<file path="src/rtl/pipeline_ctrl_pkg.sv">
// pipeline_ctrl_pkg
// Shared definitions for the five-stage core's pipeline control:
//   - address bus width and address type
//   - stage index constants (PC, IF, ID, EX, MEM) and stage count
//   - helper that locates the deepest stage currently requesting a stall
// No ports; imported by pipeline_ctrl and redirect_buffer.
package pipeline_ctrl_pkg;

  localparam int ADDR_BUS_WIDTH = 32;
  typedef logic [ADDR_BUS_WIDTH-1:0] addr_t;

  localparam int STAGE_PC    = 0;
  localparam int STAGE_IF    = 1;
  localparam int STAGE_ID    = 2;
  localparam int STAGE_EX    = 3;
  localparam int STAGE_MEM   = 4;
  localparam int STAGE_COUNT = 5;

  // Index of the deepest stage with an active stall request.
  // Returns 0 when nothing is requesting; callers must qualify with
  // the "any request" flag because index 0 is also the PC stage.
  function automatic logic [2:0] deepest_req(
    input logic req_if,
    input logic req_id,
    input logic req_ex,
    input logic req_mem
  );
    logic [2:0] idx;
    idx = 3'd0;
    if (req_if)  idx = 3'(STAGE_IF);
    if (req_id)  idx = 3'(STAGE_ID);
    if (req_ex)  idx = 3'(STAGE_EX);
    if (req_mem) idx = 3'(STAGE_MEM);
    return idx;
  endfunction

endpackage

</file>
<file path="src/rtl/pipeline_ctrl_redirect_buffer.sv">
// redirect_buffer
// Holds a fetch redirect (target PC plus valid flag) until the PC unit
// accepts it, and tracks the RUN/HOLD control state.
// Ports:
//   clk            in   core clock, rising edge
//   rst            in   synchronous active-low reset
//   exception      in   MEM exception / ERET commit (accepted in any state)
//   exception_pc   in   handler / EPC target
//   mp_accept      in   mispredict already qualified by the controller
//   mispredict_pc  in   corrected branch target
//   redirect_ready in   PC unit accepts the redirect this cycle
//   redirect_valid out  registered redirect valid
//   redirect_pc    out  registered redirect target
//   hold           out  1 while a redirect is outstanding (HOLD state)
module redirect_buffer
  import pipeline_ctrl_pkg::*;
(
  input  logic  clk,
  input  logic  rst,
  input  logic  exception,
  input  addr_t exception_pc,
  input  logic  mp_accept,
  input  addr_t mispredict_pc,
  input  logic  redirect_ready,
  output logic  redirect_valid,
  output addr_t redirect_pc,
  output logic  hold
);

  localparam logic [0:0] ST_RUN  = 1'b0;
  localparam logic [0:0] ST_HOLD = 1'b1;

  logic [0:0] state_reg;
  logic [0:0] state_next;
  logic       valid_reg;
  logic       valid_next;
  addr_t      pc_reg;
  addr_t      pc_next;

  always_comb begin
    state_next = state_reg;
    valid_next = valid_reg;
    pc_next    = pc_reg;
    case (state_reg)
      ST_RUN: begin
        // Exception wins over a simultaneous mispredict.
        if (exception) begin
          state_next = ST_HOLD;
          valid_next = 1'b1;
          pc_next    = exception_pc;
        end else if (mp_accept) begin
          state_next = ST_HOLD;
          valid_next = 1'b1;
          pc_next    = mispredict_pc;
        end
      end
      ST_HOLD: begin
        // A new exception replaces the pending target even in the
        // handshake cycle; the old target is then simply dropped.
        if (exception) begin
          valid_next = 1'b1;
          pc_next    = exception_pc;
        end else if (valid_reg && redirect_ready) begin
          state_next = ST_RUN;
          valid_next = 1'b0;
        end
        // Mispredicts in HOLD are wrong-path and ignored.
      end
      default: begin
        state_next = ST_RUN;
        valid_next = 1'b0;
      end
    endcase
  end

  always_ff @(posedge clk) begin
    if (!rst) begin
      state_reg <= ST_RUN;
      valid_reg <= 1'b0;
      pc_reg    <= '0;
    end else begin
      state_reg <= state_next;
      valid_reg <= valid_next;
      pc_reg    <= pc_next;
    end
  end

  assign redirect_valid = valid_reg;
  assign redirect_pc    = pc_reg;
  assign hold           = (state_reg == ST_HOLD);

endmodule

</file>
<file path="src/rtl/pipeline_ctrl.sv">
// pipeline_ctrl
// Central stall/flush/redirect controller for the five-stage in-order
// core. Merges per-stage stall requests, EX mispredicts and MEM
// exception/ERET redirects into one stall vector and one flush vector
// (bit k acts on the register at the output of stage k: PC, IF, ID, EX,
// MEM) and buffers the fetch redirect until the PC unit accepts it.
// Optional feature macro: STALL_PERF_EN (front-end stall cycle counter;
// when undefined stall_cycles is tied to zero and no counter is built).
// Ports:
//   clk            in   core clock
//   rst            in   synchronous active-low reset
//   stall_req_if   in   I-cache miss
//   stall_req_id   in   load-use hazard
//   stall_req_ex   in   multi-cycle mul/div busy
//   stall_req_mem  in   D-cache miss
//   mispredict     in   EX branch mispredict (held by EX while stalled)
//   mispredict_pc  in   corrected branch target
//   exception      in   MEM commits exception or ERET
//   exception_pc   in   handler / EPC target
//   redirect_ready in   PC unit accepts the redirect
//   stall          out  [4:0] hold register at output of stage k
//   flush          out  [4:0] bubble register at output of stage k
//   redirect_valid out  registered redirect valid
//   redirect_pc    out  registered redirect target
//   stall_cycles   out  [31:0] saturating count of cycles with stall[0]
module pipeline_ctrl
  import pipeline_ctrl_pkg::*;
(
  input  logic        clk,
  input  logic        rst,
  input  logic        stall_req_if,
  input  logic        stall_req_id,
  input  logic        stall_req_ex,
  input  logic        stall_req_mem,
  input  logic        mispredict,
  input  logic [ADDR_BUS_WIDTH-1:0] mispredict_pc,
  input  logic        exception,
  input  logic [ADDR_BUS_WIDTH-1:0] exception_pc,
  input  logic        redirect_ready,
  output logic [4:0]  stall,
  output logic [4:0]  flush,
  output logic        redirect_valid,
  output logic [ADDR_BUS_WIDTH-1:0] redirect_pc,
  output logic [31:0] stall_cycles
);

  logic       any_req;
  logic [2:0] deepest;
  logic [STAGE_COUNT-1:0] req_mask;
  logic       hold;
  logic       mp_accept;

  assign any_req = stall_req_if | stall_req_id | stall_req_ex | stall_req_mem;
  assign deepest = deepest_req(stall_req_if, stall_req_id, stall_req_ex, stall_req_mem);

  // Everything at or upstream of the deepest requesting stage holds.
  // The bubble into the first non-stalled stage falls out of the
  // stall/next-stall pairing in the pipeline registers themselves.
  generate
    for (genvar gi = 0; gi < STAGE_COUNT; gi++) begin : g_mask
      localparam logic [2:0] STAGE_IDX = 3'(gi);
      assign req_mask[gi] = any_req && (STAGE_IDX <= deepest);
    end
  endgenerate

  always_comb begin
    stall     = '0;
    flush     = '0;
    mp_accept = 1'b0;
    if (!rst) begin
      flush = 5'b11111;
    end else if (exception) begin
      // Exception overrides every stall and mispredict.
      flush = 5'b11111;
    end else begin
      stall = req_mask;
      if (hold) begin
        // PC must not self-increment and anything fetched meanwhile is
        // wrong-path until the redirect is taken.
        stall[STAGE_PC] = 1'b1;
        flush[STAGE_IF] = 1'b1;
      end else if (mispredict && !req_mask[STAGE_EX]) begin
        // While EX is stalled the branch is re-presented later.
        mp_accept       = 1'b1;
        flush[STAGE_IF] = 1'b1;
        flush[STAGE_ID] = 1'b1;
      end
    end
  end

  redirect_buffer u_redirect_buffer (
    .clk            (clk),
    .rst            (rst),
    .exception      (exception),
    .exception_pc   (exception_pc),
    .mp_accept      (mp_accept),
    .mispredict_pc  (mispredict_pc),
    .redirect_ready (redirect_ready),
    .redirect_valid (redirect_valid),
    .redirect_pc    (redirect_pc),
    .hold           (hold)
  );

`ifdef STALL_PERF_EN
  logic [31:0] stall_cycles_reg;

  always_ff @(posedge clk) begin
    if (!rst) begin
      stall_cycles_reg <= '0;
    end else if (stall[STAGE_PC] && (stall_cycles_reg != 32'hFFFF_FFFF)) begin
      stall_cycles_reg <= stall_cycles_reg + 32'd1;
    end
  end

  assign stall_cycles = stall_cycles_reg;
`else
  assign stall_cycles = 32'd0;
`endif

endmodule

</file>
<file path="config.mk">
export PLATFORM = ihp-sg13g2
export DESIGN_NAME = pipeline_ctrl
export DESIGN_NICKNAME = d
export VERILOG_FILES = /design/src/rtl/pipeline_ctrl_pkg.sv /design/src/rtl/pipeline_ctrl_redirect_buffer.sv /design/src/rtl/pipeline_ctrl.sv
export SDC_FILE = /design/constraint.sdc
export NUM_CORES = 1
export LEC_CHECK = 0
export BUFFER_PORTS_ARGS = -buffer_cell sg13g2_buf_2
export CORE_ASPECT_RATIO = 1.5
export CORE_UTILIZATION = 49
export DETAILED_ROUTE_END_ITERATION = 7
export PLACE_DENSITY = 0.88
export SLEW_MARGIN = 30
export SYNTH_ARGS = -nofsm -noshare
export SYNTH_HDL_FRONTEND = slang
export SYNTH_SLANG_ARGS = --single-unit
</file>
<file path="constraint.sdc">
create_clock -name clk -period 2.4 [get_ports clk]
set_input_delay 0.24 -clock clk [delete_from_list [all_inputs] [get_ports clk]]
set_output_delay 0.24 -clock clk [all_outputs]
set_load 0.05 [all_outputs]
</file>
==> results of run 1 <==
==> metal layers <==
| metal | vias up | routed length (um) |
|---|---|---|
| Metal4 | 0 | 215 |
| Metal2 | 836 | 5624 |
| Metal3 | 42 | 3467 |
| Metal5 | - | 0 |
| Metal1 | 1077 | - |
==> final timing paths <==
check                                           startpoint  slack, ns                                             end  depth (start not counted)
min reg2reg  u_redirect_buffer.redirect_pc[8]$_SDFFE_PN0P_       0.34   u_redirect_buffer.redirect_pc[8]$_SDFFE_PN0P_                          2
max reg2reg              u_redirect_buffer.hold$_SDFF_PN0_       1.13  u_redirect_buffer.redirect_pc[25]$_SDFFE_PN0P_                          6
min                                              exception       0.24               u_redirect_buffer.hold$_SDFF_PN0_                          3
max                      u_redirect_buffer.hold$_SDFF_PN0_       1.13  u_redirect_buffer.redirect_pc[25]$_SDFFE_PN0P_                          6
==> kinds of logic (layout without fill, tap and decap cells) <==
logic type             after synthesis  after routing
AO/OA/AOI/OAI                      102            102
buffers and inverters               56            157
flip-flops                          34             34
other                                2             66
AND/OR/NAND/NOR                     49             49
==> worst register-to-register path, delay by kind of cell (launching register included) <==
kind,cells,stage delay [ns]
and+or+nand+nor,2,0.20
AOI/OAI and AO/OA,2,0.23
buffers and inverters,2,0.49
DFF,1,0.22
==> sequential cells by signal, indices dropped and copies added, names as in the netlist <==
| register | flops |
|---|---|
| u_redirect_buffer.hold | 1 |
| u_redirect_buffer.redirect_valid | 1 |
| u_redirect_buffer.redirect_pc | 32 |
==> cells in the final DEF (no fill, tap or decap), drive strengths merged <==
cell / synthesis / routed
nor3: 1 / 1
inv: 3 / 9
dfrbpq: 34 / 34
or2: 1 / 1
o21ai: 65 / 65
nor2b: 2 / 2
nand2: 4 / 4
a21oi: 34 / 34
tielo: 1 / 32
a221oi: 1 / 1
buf: 53 / 148
nand4: 1 / 1
tiehi: 1 / 34
and2: 1 / 1
and3: 1 / 1
a21o: 2 / 2
nor2: 6 / 6
nand2b: 32 / 32
==> power breakdown <==
group	total, W	switching, W	internal, W
sequential	0.000834	0.0000168	0.000817
combinational	0.000347	0.000244	0.000103
clock	0.000280	0.000135	0.000145
==> Yosys cell counts <==
library cell	n
buf_4	1
tiehi	1
nand4_1	1
tielo	1
a21o_2	1
nor3_1	1
nor2_1	5
buf_1	37
nor2b_1	1
a221oi_1	1
inv_1	3
and2_2	1
a21oi_2	30
and3_1	1
buf_16	3
buf_2	4
nand2b_1	32
nor2_2	1
dfrbpq_1	34
a21oi_1	4
nor2b_2	1
or2_2	1
nand2_1	4
buf_8	8
a21o_1	1
o21ai_1	65
==> layout make-up <==
class,instances,area [um2],area share
inverters,3,16.33,0.003210
clock buffers,9,130.6,0.02568
flip-flops and latches,34,1666,0.3274
clock inverters,6,32.66,0.006419
repair buffers,139,1217,0.2393
tie cells,66,479.0,0.09415
multi-input cells,151,1546,0.3039
==> metrics by stage <==
| stage | instance area [um2] | setup slack [ns] | total power [W] | utilization |
|---|---|---|---|---|
| 2_1_floorplan | 4351 | 0.9972 | 0.001117 | - |
| 3_3_place_gp | 4924 | 1.060 | 0.001179 | 0.6462 |
| 3_5_place_dp | 4924 | 1.009 | 0.001186 | 0.6462 |
| 4_1_cts | 5088 | 1.123 | 0.001470 | 0.6676 |
| 5_1_grt | 5088 | 1.029 | 0.001525 | 0.6676 |
| 6_report | 5088 | 1.131 | 0.001461 | 0.6676 |
==> results.md, run 1 <==
- Pins over their fanout limit: 0
- HPWL after detailed placement: just over 8 mm
- Crit-path most repeated cell: buf_1
- Area share of xor/xnor cells in the synthesized design: 0
- Sequential fraction of the synthesis area: 0.4286
- Slew @ Worst Pin: 0.2458 ns
- Num rows: 28
- Post-Route WL: 9.307 mm
- Critical path class: reg2reg
- Slowest cell delay on critical path: 0.28 ns
- Die ar.: 15520 um2
- Global-route wire length before repair: 13.13 mm
- Crit path time final: approximately 1.3 ns
- Final TNS setup: 0 ns
- Metal3 Use GR: 0.1010
- GR peak layer: Metal2
- Clock slew seen by the registers of the worst setup and hold paths: 0.04 ns
- Setup bufs post-CTS: 0
- Period utilisation layout: 0.5287
- Top-Level Pins: 148
- CTS tree: built
- Final cell count without fillers: 408
- WL/cell: 22.81 um
- Hold-fix buffers, CTS: 0
- Largest fanout on the critical path: 8
- Count of state elements after synthesis: 34
- Initial Utilization: 0.5100
- Relative slew slack: 0.9020
- Fmax: 788.1 MHz
- Share of cells above drive strength 1: 0.3897
- Worst hold margin: 0.2373 ns
- Input/output buffers: around 120
- DRC errors left: 0
- Synth top area share: 0.4286
- Global Route Metal4 Usage: 0
- Setup Skew: 0.002110 ns
- Placed cell count: 393
- GRT overflow: 0
- CP delay by family, top: buffers and inverters
- Die height: about 140 um
- Core ar.: 7620 um2
- Buffers & Inverters on Critical Path: 2
- Synth cell types: 26
- LEAKAGE: between 150 and 200 nW
- Multiplexer area fraction after synthesis: 0
- CP required: roughly 2.5 ns
- CP max-delay cell: buf_1
- Root buf cell: buf_4
- Ant diodes: 0
- Status: complete, no violations
- Die extent in x: 107.7 um
- VDD IR max: between 5 and 6 mV
- CTS resizes: 0
- Synth area leaders: dfrbpq_1, o21ai_1, a21oi_2
- Fill count: roughly 410
- CTS buffer count: 9
- Synth Instances: 243
- Final Wtd Congestion: 0.5206
- Crit path DAT: around 1.4 ns
- H-tree Lvls: 3
- Critical Path Sink Type: register
- Global routing usage on Metal2: 0.2262
- Setup violations, final: 0
- Complex-gate fraction of the synthesized area: 0.2838
- Clock Latency Late Sink: 0.22 ns
- Drt pass-1 iters: 4
- Syn Area/Cell: roughly 16 um2
- Synth Cell Area: 3886 um2
- Worst-path cell chain: nor2b_2 > and2_2 > a21o_2 > buf_1 > buf_1 > a21oi_2
- Tap Count: 0
- Final hold violation count: 0
- Unrepaired setup endpoints after global routing: false
- Hold/Removal Path Class: in2reg
- Sink Count: 34
- DR vias: 1955
- Largest net degree at the start of global routing: 9
- Antenna-violating nets left: 0
- Warnings from Yosys: 1
- Post-synth top area cell: dfrbpq_1
- Number of vias per cell: 4.792
- Largest family of logic cells by synthesized area: compound AO/OA/AOI/OAI gates
- Clock tree buffer depth: 2
- Layout area overhead: 30.91%
- Initial drt markers: 109
- Setup crit start kind: register
- Antenna violations before repair: 0
- PwrDens: 287.1 nW/um2
- Simple-gate area share of the yosys netlist: 0.1139
- Vias in the first global route: 1900
- Max Slew Vio Count: 0
- Global Route Usage Sum: 0.07924
- Max cap viols: 0
- Net count of the finished layout: about 480
(Power assumes the default switching activity.)
==> run 2, diff against run 1 <==
Settings changed: ABC_AREA from default to 1, CORE_UTILIZATION 49 to 40, PLACE_DENSITY 0.88 to 0.78.
Clock period 2.4 ns to 1.15 ns, I/O delays scaled along.
==> results.md, run 2 <==
- VDD IR max: 5.299 mV (-6.5%)
- Metal3 Wirelength: 3.334 mm (-3.8%)
- Synth cell types: 16 (-38%)
- Commonest non-fill, non-tap cell in the layout: buf_2
- Routed length on Metal4: 110 um (-49%)
- Sink Count: 34 (unchanged)
- Die height: 150.4 um (+4.4%)
- Reg2reg start: u_redirect_buffer.hold$_SDFF_PN0_
- Clock tree buffer depth: 2 (unchanged)
- Max reg flops: 32 (unchanged)
- Slowest cell delay on critical path: 0.21 ns (-0.07 ns)
- Largest family of logic cells by synthesized area: compound AO/OA/AOI/OAI gates
- Initial drt markers: 81 (-26%)
- Hold-fix buffers, CTS: 0 (unchanged)
- DR vias: 1947 (-0.41%)
- CP startpoint: u_redirect_buffer.hold$_SDFF_PN0_
- LEAKAGE: 250.7 nW (+34%)
- Core ar.: 8655 um2 (+14%)
- Final hold violation count: 0 (unchanged)
- Top-Level Pins: 148 (unchanged)
- Sequential Power Share: 0.579 (+0.008)
- DP Worst Slack: 0.1121 ns (-0.8971 ns)
- Max cap viols: 0 (unchanged)
- CP delay by family, top: simple AND/OR/NAND/NOR gates
- Tap Count: 0 (unchanged)
- Root buf cell: buf_4
- Post-synth top area cell: dfrbpq_1
- Setup violations, final: 0 (unchanged)
- Drt pass-1 iters: 4 (unchanged)
- Int Power: 0.002204 W (+110%)
- Status: complete, no violations
- H-tree Lvls: 3 (unchanged)
- CTS tree: built
- Layout area overhead: 41.10%
- PwrDens: 596.7 nW/um2 (+110%)
- Pins over their fanout limit: 0 (unchanged)
- Number of vias per cell: 4.658 (-2.8%)
- Crit path time final: 1.003 ns (-0.2657 ns)
- Design area: 5008 um2 (-1.6%)
- Final TNS setup: 0 ns (unchanged)
- Max Slew Vio Count: 0 (unchanged)
- Hold path start: rst
- Synth area leaders: dfrbpq_1, a21oi_1, nor2b_1
- Synth top area share: 0.4693 (+0.04075)
- Critical Path Sink Type: register
- WL Metal2: 5.667 mm (+0.76%)
- Crit path DAT: 1.10 ns (-0.26 ns)
- Clock Latency Late Sink: 0.22 ns (about the same)
- Post-DP Area: 4844 um2 (-1.6%)
- Warnings from Yosys: 1 (unchanged)
- CP required: 1.24 ns (-1.25 ns)
- Clk pwr share: 0.198 (+0.007)
- Hold/Removal Path Class: in2reg
- Area share of xor/xnor cells in the synthesized design: 0 (unchanged)
- Worst-path cell chain: nor3_2 > nand2_2 > nand2_2 > buf_8 > buf_1 > o21ai_1 > a21oi_1
- CTS resizes: 0 (unchanged)
- Net count of the finished layout: 487 (+2.1%)
- Final Wtd Congestion: 0.5292 (+1.7%)
- P_sw: 0.0007838 W (+98%)
- Global Route Usage Sum: 0.07380 (-0.005436)
- Critical path class: reg2reg
- HPWL after detailed placement: 7.943 mm (-1.3%)
- Global-route wire length before repair: 13.10 mm (-0.16%)
- Synth Cell Area: 3549 um2 (-8.7%)
- Buffers & Inverters on Critical Path: 2 (unchanged)
- Ant diodes: 0 (unchanged)
- Period utilisation layout: 0.8724 (+0.3437)
- Most frequent cell after synthesis: a21oi_1
- Setup Skew: 0.003072 ns (+0.0009618 ns)
- Most frequent cells in the layout: buf_2, a21oi_1, dfrbpq_1, tiehi
- Largest net degree at the start of global routing: 9 (unchanged)
- Num rows: 30 (+7.1%)
- CTS buffer count: 9 (unchanged)
- Simple-gate area share of the yosys netlist: 0.1207 (+0.006742)
- Count of state elements after synthesis: 34 (unchanged)
- Post-Route WL: 9.113 mm (-2.1%)
- WL/cell: 21.80 um (-4.4%)
- Crit-path most repeated cell: nand2_2
- Setup bufs post-CTS: 0 (unchanged)
- Switching Share: 0.2623 (-0.008803)
- Sequential fraction of the synthesis area: 0.4693 (+0.04075)
- Synth top cells by count: a21oi_1, buf_1, dfrbpq_1
- Unrepaired setup endpoints after global routing: false
- Top_reg_cell synth: dfrbpq_1
- Syn Area/Cell: 14.31 um2 (-11%)
- Antenna violations before repair: 0 (unchanged)
- Clock slew seen by the registers of the worst setup and hold paths: 0.04 ns (about the same)
- Multiplexer area fraction after synthesis: 0 (unchanged)
- Input/output buffers: 115 (unchanged)
- Initial Utilization: 0.4101 (-0.09994)
- Relative slew slack: 0.9352 (+0.03324)
- Synth Instances: 248 (+2.1%)
- Largest fanout on the critical path: 8 (unchanged)
- Antenna-violating nets left: 0 (unchanged)
- Share of cells above drive strength 1: 0.3206 (-0.06913)
- Post-route worst setup slack: 0.1467 ns (-0.9843 ns)
- CP max-delay cell: dfrbpq_1
- Layout Utilization: 0.5786 (-0.08900)
- Setup crit start kind: register
- Die extent in x: 111.9 um (+3.9%)
- Combinational power share: 0.224 (-0.014)
- Complex-gate fraction of the synthesized area: 0.2607 (-0.02311)
- GRT overflow: 0 (unchanged)
- Slew @ Worst Pin: 0.1625 ns (-0.08333 ns)
- Fmax: 996.7 MHz (+26%)
- Die ar.: 16830 um2 (+8.4%)
- DRC errors left: 0 (unchanged)
- Vias in the first global route: 1918 (+0.95%)
-- run 2: changes by cell type after synthesis, sizes merged, moves of 2 or more --
cell,delta
a21o,-2
a21oi,+35
inv,+7
nand2,+3
nand2b,-32
nor2b,+31
nor3,+2
o21ai,-32
-- run 2: power groups by stage --
stage	clock [W]	combinational, W	sequential, W
after CTS	0.000609	0.000665	0.00173
final	0.000591	0.000668	0.00173
after global placement	0	0.000653	0.00174
after detailed placement	0	0.000664	0.00175
after global routing	0.000661	0.000720	0.00173
after floorplan	0	0.000341	0.00188
-- run 2: logic make-up (layout without fill, tap and decap cells) --
family | after synthesis | after routing
AO/OA/AOI/OAI | 102 | 102
buffers and inverters | 62 | 168
AND/OR/NAND/NOR | 48 | 48
flip-flops | 34 | 34
other | 2 | 66
-- run 2: final cells by class --
type                    instances  area, um2
inverters                      10      59.88
fillers                       509       3647
repair buffers                143       1286
clock buffers                   9      130.6
tie cells                      66      479.0
multi-input cells             150       1354
clock inverters                 6      32.66
flip-flops and latches         34       1666
-- run 2: routing by layer --
| metal | GRT usage | vias to the layer above | part of all wire |
|---|---|---|---|
| Metal2 | 0.2180 | 819 | 0.62 |
| Metal5 | 0 | - | 0 |
| Metal3 | 0.09403 | 34 | 0.37 |
| Metal4 | 0 | 0 | 0.012 |
| Metal1 | - | 1094 | - |
-- run 2: final timing paths --
check                                                       end  slack (ns)  depth (start not counted)
setup / recovery  u_redirect_buffer.redirect_pc[1]$_SDFFE_PN0P_        0.15                          7
setup reg to reg  u_redirect_buffer.redirect_pc[1]$_SDFFE_PN0P_        0.15                          7
hold reg to reg   u_redirect_buffer.redirect_valid$_SDFFE_PN0P_        0.32                          2
hold / removal                u_redirect_buffer.hold$_SDFF_PN0_        0.08                          3
-- run 2: worst reg2reg max path, stage by stage, from the launching register on --
cell,delay [ns]
dfrbpq_1,0.21
nor3_2,0.12
nand2_2,0.08
nand2_2,0.08
buf_8,0.10
buf_1,0.13
o21ai_1,0.08
a21oi_1,0.08
-- run 2: through the flow --
step	std cells	power (W)	hold WS, ns
finish	418	0.002988	0.08471
floorplan	312	0.002221	0.2561
CTS	418	0.003004	0.07925
detailed placement	403	0.002411	0.3100
global route	418	0.003115	0.07371
global placement	403	0.002397	0.3089
==> run 3, diff against run 2 <==
Settings changed: RECOVER_POWER from default to 25.
==> results.md, run 3 (synthesis gave the netlist of run 2 again) <==
- Setup violations, final: 0 (unchanged)
- Relative slew slack: 0.9035 (-0.03168)
- DRC errors left: 0 (unchanged)
- DR vias: 1937 (-0.51%)
- Global-route wire length before repair: 13.10 mm (unchanged)
- Clock slew seen by the registers of the worst setup and hold paths: 0.04 ns (about the same)
- LEAKAGE: 249.6 nW (-0.46%)
- H-tree Lvls: 3 (unchanged)
- PwrDens: 598.4 nW/um2 (+0.28%)
- Routed length on Metal4: 126 um (+15%)
- Footprint of the multi-input gates: 1354 um2 (unchanged)
- Setup bufs post-CTS: 0 (unchanged)
- Num rows: 30 (unchanged)
- Most frequent cells in the layout: buf_2, a21oi_1, buf_1
- Core ar.: 8655 um2 (unchanged)
- Setup Skew: 0.003015 ns (-0.00005694 ns)
- Reg area: 1666 um2 (unchanged)
- Input/output buffers: 115 (unchanged)
- CTS tree: built
- Final Wtd Congestion: 0.5292 (unchanged)
- Critical Path Sink Type: register
- Top-Level Pins: 148 (unchanged)
- Tap Count: 0 (unchanged)
- Largest fanout on the critical path: 8 (unchanged)
- Die height: 150.4 um (unchanged)
- Metal3 Wirelength: 3.320 mm (-0.42%)
- Pins over their fanout limit: 0 (unchanged)
- Design area: 4973 um2 (-0.69%)
- Final TNS setup: 0 ns (unchanged)
- Antenna-violating nets left: 0 (unchanged)
- Antenna violations before repair: 0 (unchanged)
- Initial drt markers: 90 (+11%)
- VDD IR max: 5.302 mV (about the same)
- Max reg flops: 32 (unchanged)
- Drt pass-1 iters: 4 (unchanged)
- Number of vias per cell: 4.634 (-0.51%)
- Die ar.: 16830 um2 (unchanged)
- Vias in the first global route: 1918 (unchanged)
- Initial Utilization: 0.4101 (unchanged)
- Max Slew Vio Count: 0 (unchanged)
- Ant diodes: 0 (unchanged)
- WL Metal2: 5.635 mm (-0.56%)
- CTS buffer count: 9 (unchanged)
- Status: complete, no violations
- Commonest non-fill, non-tap cell in the layout: buf_2
- Global Route Usage Sum: 0.07380 (unchanged)
- Net count of the finished layout: 487 (unchanged)
- Setup crit start kind: register
- Critical path class: reg2reg
- Hold/Removal Path Class: in2reg
- Hold-fix buffers, CTS: 0 (unchanged)
- CTS resizes: 0 (unchanged)
- Fmax: 998.0 MHz (+0.13%)
- Final hold violation count: 0 (unchanged)
- Slew @ Worst Pin: 0.2419 ns (+0.07943 ns)
- Share of cells above drive strength 1: 0.2751 (-0.04545)
- Clock Latency Late Sink: 0.22 ns (about the same)
- Crit path DAT: 1.10 ns (about the same)
- Sink Count: 34 (unchanged)
- Period utilisation layout: 0.8713 (-0.001128)
- Post-Route WL: 9.082 mm (-0.34%)
- Unrepaired setup endpoints after global routing: false
- WL/cell: 21.73 um (-0.34%)
- Post-DP Area: 4844 um2 (unchanged)
- Crit path time final: 1.002 ns (-0.001297 ns)
- Root buf cell: buf_4
- HPWL after detailed placement: 7.943 mm (unchanged)
- Fill count: 518 (+1.8%)
- GRT overflow: 0 (unchanged)
- CP required: 1.24 ns (about the same)
- Die extent in x: 111.9 um (unchanged)
- Clock tree buffer depth: 2 (unchanged)
- Max cap viols: 0 (unchanged)
- Layout area overhead: 40.13%
- Largest net degree at the start of global routing: 9 (unchanged)
## run 3: cell count changes in the layout (fill, tap and decap cells not counted)
cell	before	now
buf_2	119	100
buf_1	22	41
## run 3: layer usage
| metal | vias up | share of wire | global-route usage |
|---|---|---|---|
| Metal5 | - | 0 | 0 |
| Metal4 | 0 | 0.014 | 0 |
| Metal3 | 28 | 0.37 | 0.09403 |
| Metal2 | 815 | 0.62 | 0.2180 |
| Metal1 | 1094 | - | - |
## run 3: where the power goes
| group | total [W] | switching, W | internal [W] |
|---|---|---|---|
| Clock | 0.000591 | 0.000289 | 0.000302 |
| Sequential | 0.00173 | 0.0000304 | 0.00170 |
| Combinational | 0.000657 | 0.000463 | 0.000194 |
| Total | 0.00298 | 0.000783 | 0.00219 |
## run 3: critical path, stage by stage, from the launching register on
cell and delay (ns):
dfrbpq_1 0.21, nor3_2 0.12, nand2_2 0.08, nand2_2 0.08, buf_8 0.10, buf_1 0.13
o21ai_1 0.08, a21oi_1 0.08
## run 3: metrics by stage
step,total power (W),utilization,cells,worst slack [ns],hold slack [ns]
5_1_grt,0.003104,0.5746,418,0.01958,0.07371
3_3_place_gp,0.002397,0.5597,403,0.1581,0.3089
4_1_cts,0.003004,0.5786,418,0.1294,0.07925
3_5_place_dp,0.002411,0.5597,403,0.1121,0.3100
6_report,0.002976,0.5746,418,0.1480,0.08420
2_1_floorplan,0.002221,-,312,0.1462,0.2561
## run 3: worst paths after layout
check / start / to / slack (ns) / depth (start not counted)
worst max-delay path: u_redirect_buffer.hold$_SDFF_PN0_ / u_redirect_buffer.redirect_pc[1]$_SDFFE_PN0P_ / 0.15 / 7
worst min-delay path: rst / u_redirect_buffer.hold$_SDFF_PN0_ / 0.08 / 3
worst max register to register: u_redirect_buffer.hold$_SDFF_PN0_ / u_redirect_buffer.redirect_pc[1]$_SDFFE_PN0P_ / 0.15 / 7
worst min register to register: u_redirect_buffer.redirect_valid$_SDFFE_PN0P_ / u_redirect_buffer.redirect_valid$_SDFFE_PN0P_ / 0.32 / 2
## run 3: cell type report
cell class | instances | area share
Clock buffer | 9 | 0.02627
Clock inverter | 6 | 0.006567
Inverter | 10 | 0.01204
Multi-Input combinational cell | 150 | 0.2722
Sequential cell | 34 | 0.3349
Tie cell | 66 | 0.09632
Timing Repair Buffer | 143 | 0.2517
